**src/rtl/rv32i_types.sv**
```systemverilog
// Shared RV32I types: machine word, base opcodes, fetch FSM states and the IF/ID entry layout.
package rv32i_types;

  typedef logic [31:0] rv32i_word;

  typedef enum logic [6:0] {
    op_lui   = 7'b0110111,
    op_auipc = 7'b0010111,
    op_jal   = 7'b1101111,
    op_jalr  = 7'b1100111,
    op_br    = 7'b1100011,
    op_load  = 7'b0000011,
    op_store = 7'b0100011,
    op_imm   = 7'b0010011,
    op_reg   = 7'b0110011,
    op_csr   = 7'b1110011
  } rv32i_opcode;

  typedef enum logic [1:0] {
    FETCH   = 2'b00,
    HOLD    = 2'b01,
    DISCARD = 2'b10
  } fetch_state_t;

  // addi x0,x0,0
  localparam rv32i_word NOP_INSTR = 32'h0000_0013;

  typedef struct packed {
    rv32i_word pc;
    rv32i_word instr;
  } if_id_t;

endpackage

```
**src/rtl/if_id_reg.sv**
```systemverilog
// IF/ID pipeline register: {pc, instr} plus valid; load wins over flush, flush keeps pc and inserts a NOP.
module if_id_reg
  import rv32i_types::*;
#(
  parameter rv32i_word RESET_PC = 32'h6000_0000
) (
  input  logic   clk,
  input  logic   rst,
  input  logic   load,
  input  logic   flush,
  input  if_id_t load_dat,
  output logic   valid,
  output if_id_t entry
);

  always_ff @(posedge clk) begin
    if (rst) begin
      valid       <= 1'b0;
      entry.pc    <= RESET_PC;
      entry.instr <= NOP_INSTR;
    end else if (load) begin
      valid <= 1'b1;
      entry <= load_dat;
    end else if (flush) begin
      valid       <= 1'b0;
      entry.instr <= NOP_INSTR;
    end
  end

endmodule

```
**src/rtl/fetch_stage.sv**
```systemverilog
// Instruction fetch stage: owns the PC, issues imem reads, absorbs one response in a skid while
// decode stalls, and drops wrong-path responses after an EX redirect. IF/ID feeds decode directly.
module fetch_stage
  import rv32i_types::*;
#(
  parameter rv32i_word RESET_PC = 32'h6000_0000
) (
  input  logic        clk,
  input  logic        rst,
  output logic        imem_read,
  output logic [31:0] imem_address,
  input  logic        imem_resp,
  input  logic [31:0] imem_rdata,
  input  logic        redirect,
  input  logic [31:0] redirect_pc,
  input  logic        id_ready,
  output logic        if_id_valid,
  output logic [31:0] if_id_pc,
  output logic [31:0] if_id_instr,
  output rv32i_opcode opcode,
  output logic [2:0]  funct3,
  output logic [6:0]  funct7
);

  localparam logic [1:0] S_FETCH   = FETCH;
  localparam logic [1:0] S_HOLD    = HOLD;
  localparam logic [1:0] S_DISCARD = DISCARD;

  logic [1:0] state_q, state_d;
  rv32i_word  pc_q, pc_d;
  rv32i_word  stale_addr_q, stale_addr_d;
  if_id_t     skid_q, skid_d;
  if_id_t     entry;

  logic   cons, free;
  logic   id_load, id_flush;
  if_id_t id_load_dat;

  assign cons = if_id_valid & id_ready;
  assign free = ~if_id_valid | cons;

  always_comb begin
    state_d      = state_q;
    pc_d         = pc_q;
    stale_addr_d = stale_addr_q;
    skid_d       = skid_q;
    id_load      = 1'b0;
    id_load_dat  = '{pc: pc_q, instr: imem_rdata};

    if (redirect) begin
      pc_d   = redirect_pc;
      skid_d = '0;
      case (state_q)
        S_FETCH: begin
          if (!imem_resp) begin
            // Memory still owes a response for pc_q; keep its address stable until it arrives.
            stale_addr_d = pc_q;
            state_d      = S_DISCARD;
          end
        end
        S_HOLD:    state_d = S_FETCH;
        // A response landing with the redirect retires the stale request.
        S_DISCARD: state_d = imem_resp ? S_FETCH : S_DISCARD;
        default:   state_d = S_FETCH;
      endcase
    end else begin
      case (state_q)
        S_FETCH: begin
          if (imem_resp) begin
            if (free) begin
              id_load = 1'b1;
              pc_d    = pc_q + 32'd4;
            end else begin
              skid_d  = '{pc: pc_q, instr: imem_rdata};
              state_d = S_HOLD;
            end
          end
        end
        S_HOLD: begin
          if (id_ready) begin
            id_load     = 1'b1;
            id_load_dat = skid_q;
            pc_d        = pc_q + 32'd4;
            state_d     = S_FETCH;
          end
        end
        S_DISCARD: begin
          if (imem_resp) state_d = S_FETCH;
        end
        default: state_d = S_FETCH;
      endcase
    end
  end

  assign id_flush = redirect | (cons & ~id_load);

  always_ff @(posedge clk) begin
    if (rst) begin
      state_q      <= S_FETCH;
      pc_q         <= RESET_PC;
      stale_addr_q <= RESET_PC;
      skid_q       <= '0;
    end else begin
      state_q      <= state_d;
      pc_q         <= pc_d;
      stale_addr_q <= stale_addr_d;
      skid_q       <= skid_d;
    end
  end

  if_id_reg #(.RESET_PC(RESET_PC)) u_if_id (
    .clk      (clk),
    .rst      (rst),
    .load     (id_load),
    .flush    (id_flush),
    .load_dat (id_load_dat),
    .valid    (if_id_valid),
    .entry    (entry)
  );

  assign imem_read    = ~rst & (state_q != S_HOLD);
  assign imem_address = (state_q == S_DISCARD) ? stale_addr_q : pc_q;

  assign if_id_pc    = entry.pc;
  assign if_id_instr = entry.instr;
  assign opcode      = rv32i_opcode'(entry.instr[6:0]);
  assign funct3      = entry.instr[14:12];
  assign funct7      = entry.instr[31:25];

endmodule
```
**config.mk**
```make
export PLATFORM = asap7
export DESIGN_NAME = fetch_stage
export DESIGN_NICKNAME = d
export VERILOG_FILES = /design/src/rtl/rv32i_types.sv /design/src/rtl/if_id_reg.sv /design/src/rtl/fetch_stage.sv
export SDC_FILE = /design/constraint.sdc
export NUM_CORES = 1
export LEC_CHECK = 0
export ABC_AREA = 1
export ABC_CLOCK_PERIOD_IN_PS = 420
export BUFFER_PORTS_ARGS = -buffer_cell BUFx3_ASAP7_75t_R
export CAP_MARGIN = 10
export CELL_PAD_IN_SITES_DETAIL_PLACEMENT = 0
export CELL_PAD_IN_SITES_GLOBAL_PLACEMENT = 1
export CORE_ASPECT_RATIO = 0.9
export CORE_MARGIN = 2.5
export CORE_UTILIZATION = 49
export CORNER = TC
export DETAILED_ROUTE_END_ITERATION = 6
export PLACE_DENSITY = 0.95
export SYNTH_ARGS = -nofsm -noshare
export SYNTH_HDL_FRONTEND = slang
export SYNTH_SLANG_ARGS = --single-unit
```
**constraint.sdc**
```tcl
# times in ps, capacitances in fF
create_clock -name clk -period 420 [get_ports clk]
set_input_delay 42 -clock clk [delete_from_list [all_inputs] [get_ports clk]]
set_output_delay 42 -clock clk [all_outputs]
set_load 1 [all_outputs]
```
==> impl_metrics.json <==
{
  "outcome": "complete, no violations",
  "synth-xor-area-share_pct": 0.102,
  "wl_m3_um": 1780,
  "netlist_area_um2": 158,
  "whs_endpoint": "pc_q[28]$_SDFFE_PP0P_",
  "final_common_cell": "BUFx3",
  "hp-class": "in -> reg",
  "grt_overflow": 0,
  "ys_seq_area_share_pct": 36.1,
  "dieWidth_um": 23.9,
  "postSynthCellCount": 1295,
  "place_inst": 1514,
  "topRoutingLayerUsed": "M5",
  "core_um2": 315,
  "ios": 184,
  "hold_start": "redirect_pc[28]",
  "grt_max_degree": 53,
  "ir_drop_mv": 3.47,
  "cellPowerDensity_mw_per_mm2": 7550,
  "clock-sinks": 195,
  "first_iter_violations": 224,
  "gp_congestion": 0.546,
  "place_hpwl_um": 2840,
  "rsz0062_at_grt": "false",
  "clk_latency_ps": 88,
  "synth_comb_area_leader": "compound AO/OA/AOI/OAI gates",
  "synth_top_area_share_pct": 36.1,
  "tightest_slew_ps": 185,
  "cts_tree": "built",
  "clockBufferDepth": 2,
  "avgViaCountPerCell": 7.17,
  "fin_crit_sh_pct": 95.3,
  "worst-setup-path-type": "reg -> out",
  "n_fill_cell": 1680,
  "cts_resized": 0,
  "cp.arrival_ps": 358,
  "worst_slack_ps": 19.9,
  "fp.dieH_um": 22.0,
  "maxSlewViolCount": 0,
  "wl_m4_um": 448,
  "wl_um": 3860,
  "rr_startpoint": "state_q[1]$_SDFFE_PP0P_",
  "end_kind": "output pin",
  "drive_gt1_share_pct": 31.4,
  "layout_common_cells": "BUFx3 (198), DFFHQNx1 (195), AO21x1 (179)",
  "synth_fp_nets": 1364,
  "synth-seq-cells": 195,
  "min_period_ps": 400,
  "whs_path_depth": 5,
  "cts_max_level": 4,
  "row_count": 62,
  "power.switching_w": 0.000433,
  "m2_length_um": 1480,
  "synth_cell_types": 35,
  "layout.cells.non_filler": 1647,
  "cts_made_buffers": 17,
  "drc_errors": 0,
  "drtAntennaViolNets": 0,
  "grt_pass1_wl_um": 5900,
  "wl_per_cell_um": 2.35,
  "n_antenna_cell": 0,
  "cpPeakStageDelay_ps": 85,
  "preCtsSetupSlack_ps": 58.3,
  "relSlewSlack_pct": 42.2,
  "r2r_cells": 10,
  "clkPwrFrac_pct": 33.8,
  "grt_usage_pct": 8.78,
  "fmax_mhz": 2500,
  "die_area_um2": 526,
  "r2r_slack_ps": 37,
  "start_util_pct": 50.0,
  "required_ps": 378,
  "setup_viol": 0,
  "p_sw_share_pct": 31.0,
  "areaGrowthSynthToFinish_pct": 17.1,
  "synthFlopType": "DFFHQNx1",
  "fin_skew_ps": 6.34,
  "hold_violations": 0,
  "fin_total_pwr_w": 0.00139,
  "synthSimpleGateAreaFrac_pct": 19.4,
  "vias": 11800,
  "r2r_end": "pc_q[24]$_SDFFE_PP0P_",
  "path_cells": "NOR2x1, INVx2, BUFx3, NOR2x1, AO21x1, BUFx3",
  "drv_cap": 0,
  "cpMaxStageDelayCell": "DFFHQNx1",
  "synth_compound_area_share_pct": 34.6,
  "cp_max_fo": 34,
  "pwr-share-comb_pct": 21.5,
  "cts.reportedPaths.clkPinSlew_ps": 19,
  "yosysWarnings": 1,
  "yosysTopAreaCell": "DFFHQNx1",
  "synth_adder_area_share_pct": 0,
  "fin_util_pct": 58.5,
  "critPathLaunchType": "flip-flop",
  "synthTopCellsByArea": "DFFHQNx1 (36%), AOI21x1 (12%), AO21x1 (9.9%)",
  "power_leakage_nw": 163,
  "internal_power_w": 0.000962,
  "cts_root_buf": "BUFx4",
  "grt_pass1_vias": 10900,
  "fin_nets": 1579,
  "fin_setup_tns_ps": 0,
  "first_pass_iters": 4,
  "portBuffers": 183,
  "async_flop_share_pct": 0,
  "syn_avg_cell_area_um2": 0.122,
  "seqPwrFrac_pct": 44.7
}
worst max-delay path by stage:
| stage | depth (start not counted) | endpoint | slack, ps | startpoint |
|---|---|---|---|---|
| 3_3_place_gp | 8 | u_if_id.entry[13]$_SDFFE_PP0P_ | 64 | state_q[1]$_SDFFE_PP0P_ |
| 4_1_cts | 6 | imem_address[15] | 19 | state_q[1]$_SDFFE_PP0P_ |
| 6_report | 6 | imem_address[15] | 20 | state_q[1]$_SDFFE_PP0P_ |
| 5_1_grt | 6 | imem_address[10] | 1 | state_q[1]$_SDFFE_PP0P_ |
| 3_5_place_dp | 8 | u_if_id.entry[15]$_SDFFE_PP0P_ | 58 | state_q[1]$_SDFFE_PP0P_ |
| 2_1_floorplan | 9 | pc_q[17]$_SDFFE_PP0P_ | 137 | state_q[1]$_SDFFE_PP0P_ |
state kept, by name, indices dropped and copies added (netlist names):
name and flops:
state_q 2, stale_addr_q 32, u_if_id.valid 1, pc_q 32
u_if_id.entry 64, skid_q 64
metal layers:
| layer | track usage, % | vias up |
|---|---|---|
| M1 | - | 4648 |
| M2 | 20.1 | 6373 |
| M3 | 16.8 | 666 |
| M4 | 3.42 | 116 |
| M5 | 2.53 | 0 |
| M6 | 0 | 0 |
| M7 | 0 | - |
cell usage after synthesis (4+ instances only):
master / number
DFFHQNx1: 195
OR3x1: 4
BUFx3: 13
AOI211x1: 9
NAND2x2: 6
BUFx2: 84
AO21x1: 179
AND2x2: 27
AND3x1: 8
NOR2x1: 133
NAND2x1: 142
INVx1: 129
NOR2x2: 5
OA21x2: 71
AOI21x1: 165
OAI21x1: 72
BUFx4f: 4
OA211x2: 16
BUFx6f: 9
power by group through the flow:
stage / clock network (W) / logic [W] / registers (W)
CTS: 0.000473 / 0.000302 / 0.000624
global placement: 0 / 0.000283 / 0.000644
detailed placement: 0 / 0.000285 / 0.000645
finish: 0.000471 / 0.000299 / 0.000624
global route: 0.000489 / 0.000316 / 0.000625
floorplan: 0 / 0.000221 / 0.000636
worst max-delay path: cells and delay by family (launching register included):
family,cells,cell delay (ps)
DFF,1,85
buffers and inverters,3,84
and+or+nand+nor,2,56
AOI/OAI and AO/OA,1,27
through the flow:
stage / hold slack (ps) / cell area, um^2
after detailed placement: 53.1 / 171
after global routing: 0.282 / 185
after floorplan: 48.7 / 158
final: 4.57 / 185
after CTS: 1.16 / 185
after global placement: 52.6 / 171
what timing repair did:
action / in CTS / in global routing
hold buffers: 100 / 1
setup buffers: 0 / 0
endpoints found under the hold margin: 91 / 1
logic make-up (layout without fill, tap and decap cells):
family	Yosys count	count (layout)
xor+xnor	1	1
compound gates	516	516
buf+inv	247	475
flops	195	195
simple gates	336	336
final cells by class:
class	count	area (um^2)	share of cell area, %
repair buffers	308	26.0	14.1
flip-flops and latches	195	56.9	30.8
clock buffers	20	4.21	2.28
well taps	124	3.62	1.96
clock inverters	12	2.54	1.37
inverters	135	6.15	3.33
multi-input cells	853	85.3	46.2
Note: power is estimated with default switching activity, not from simulation.
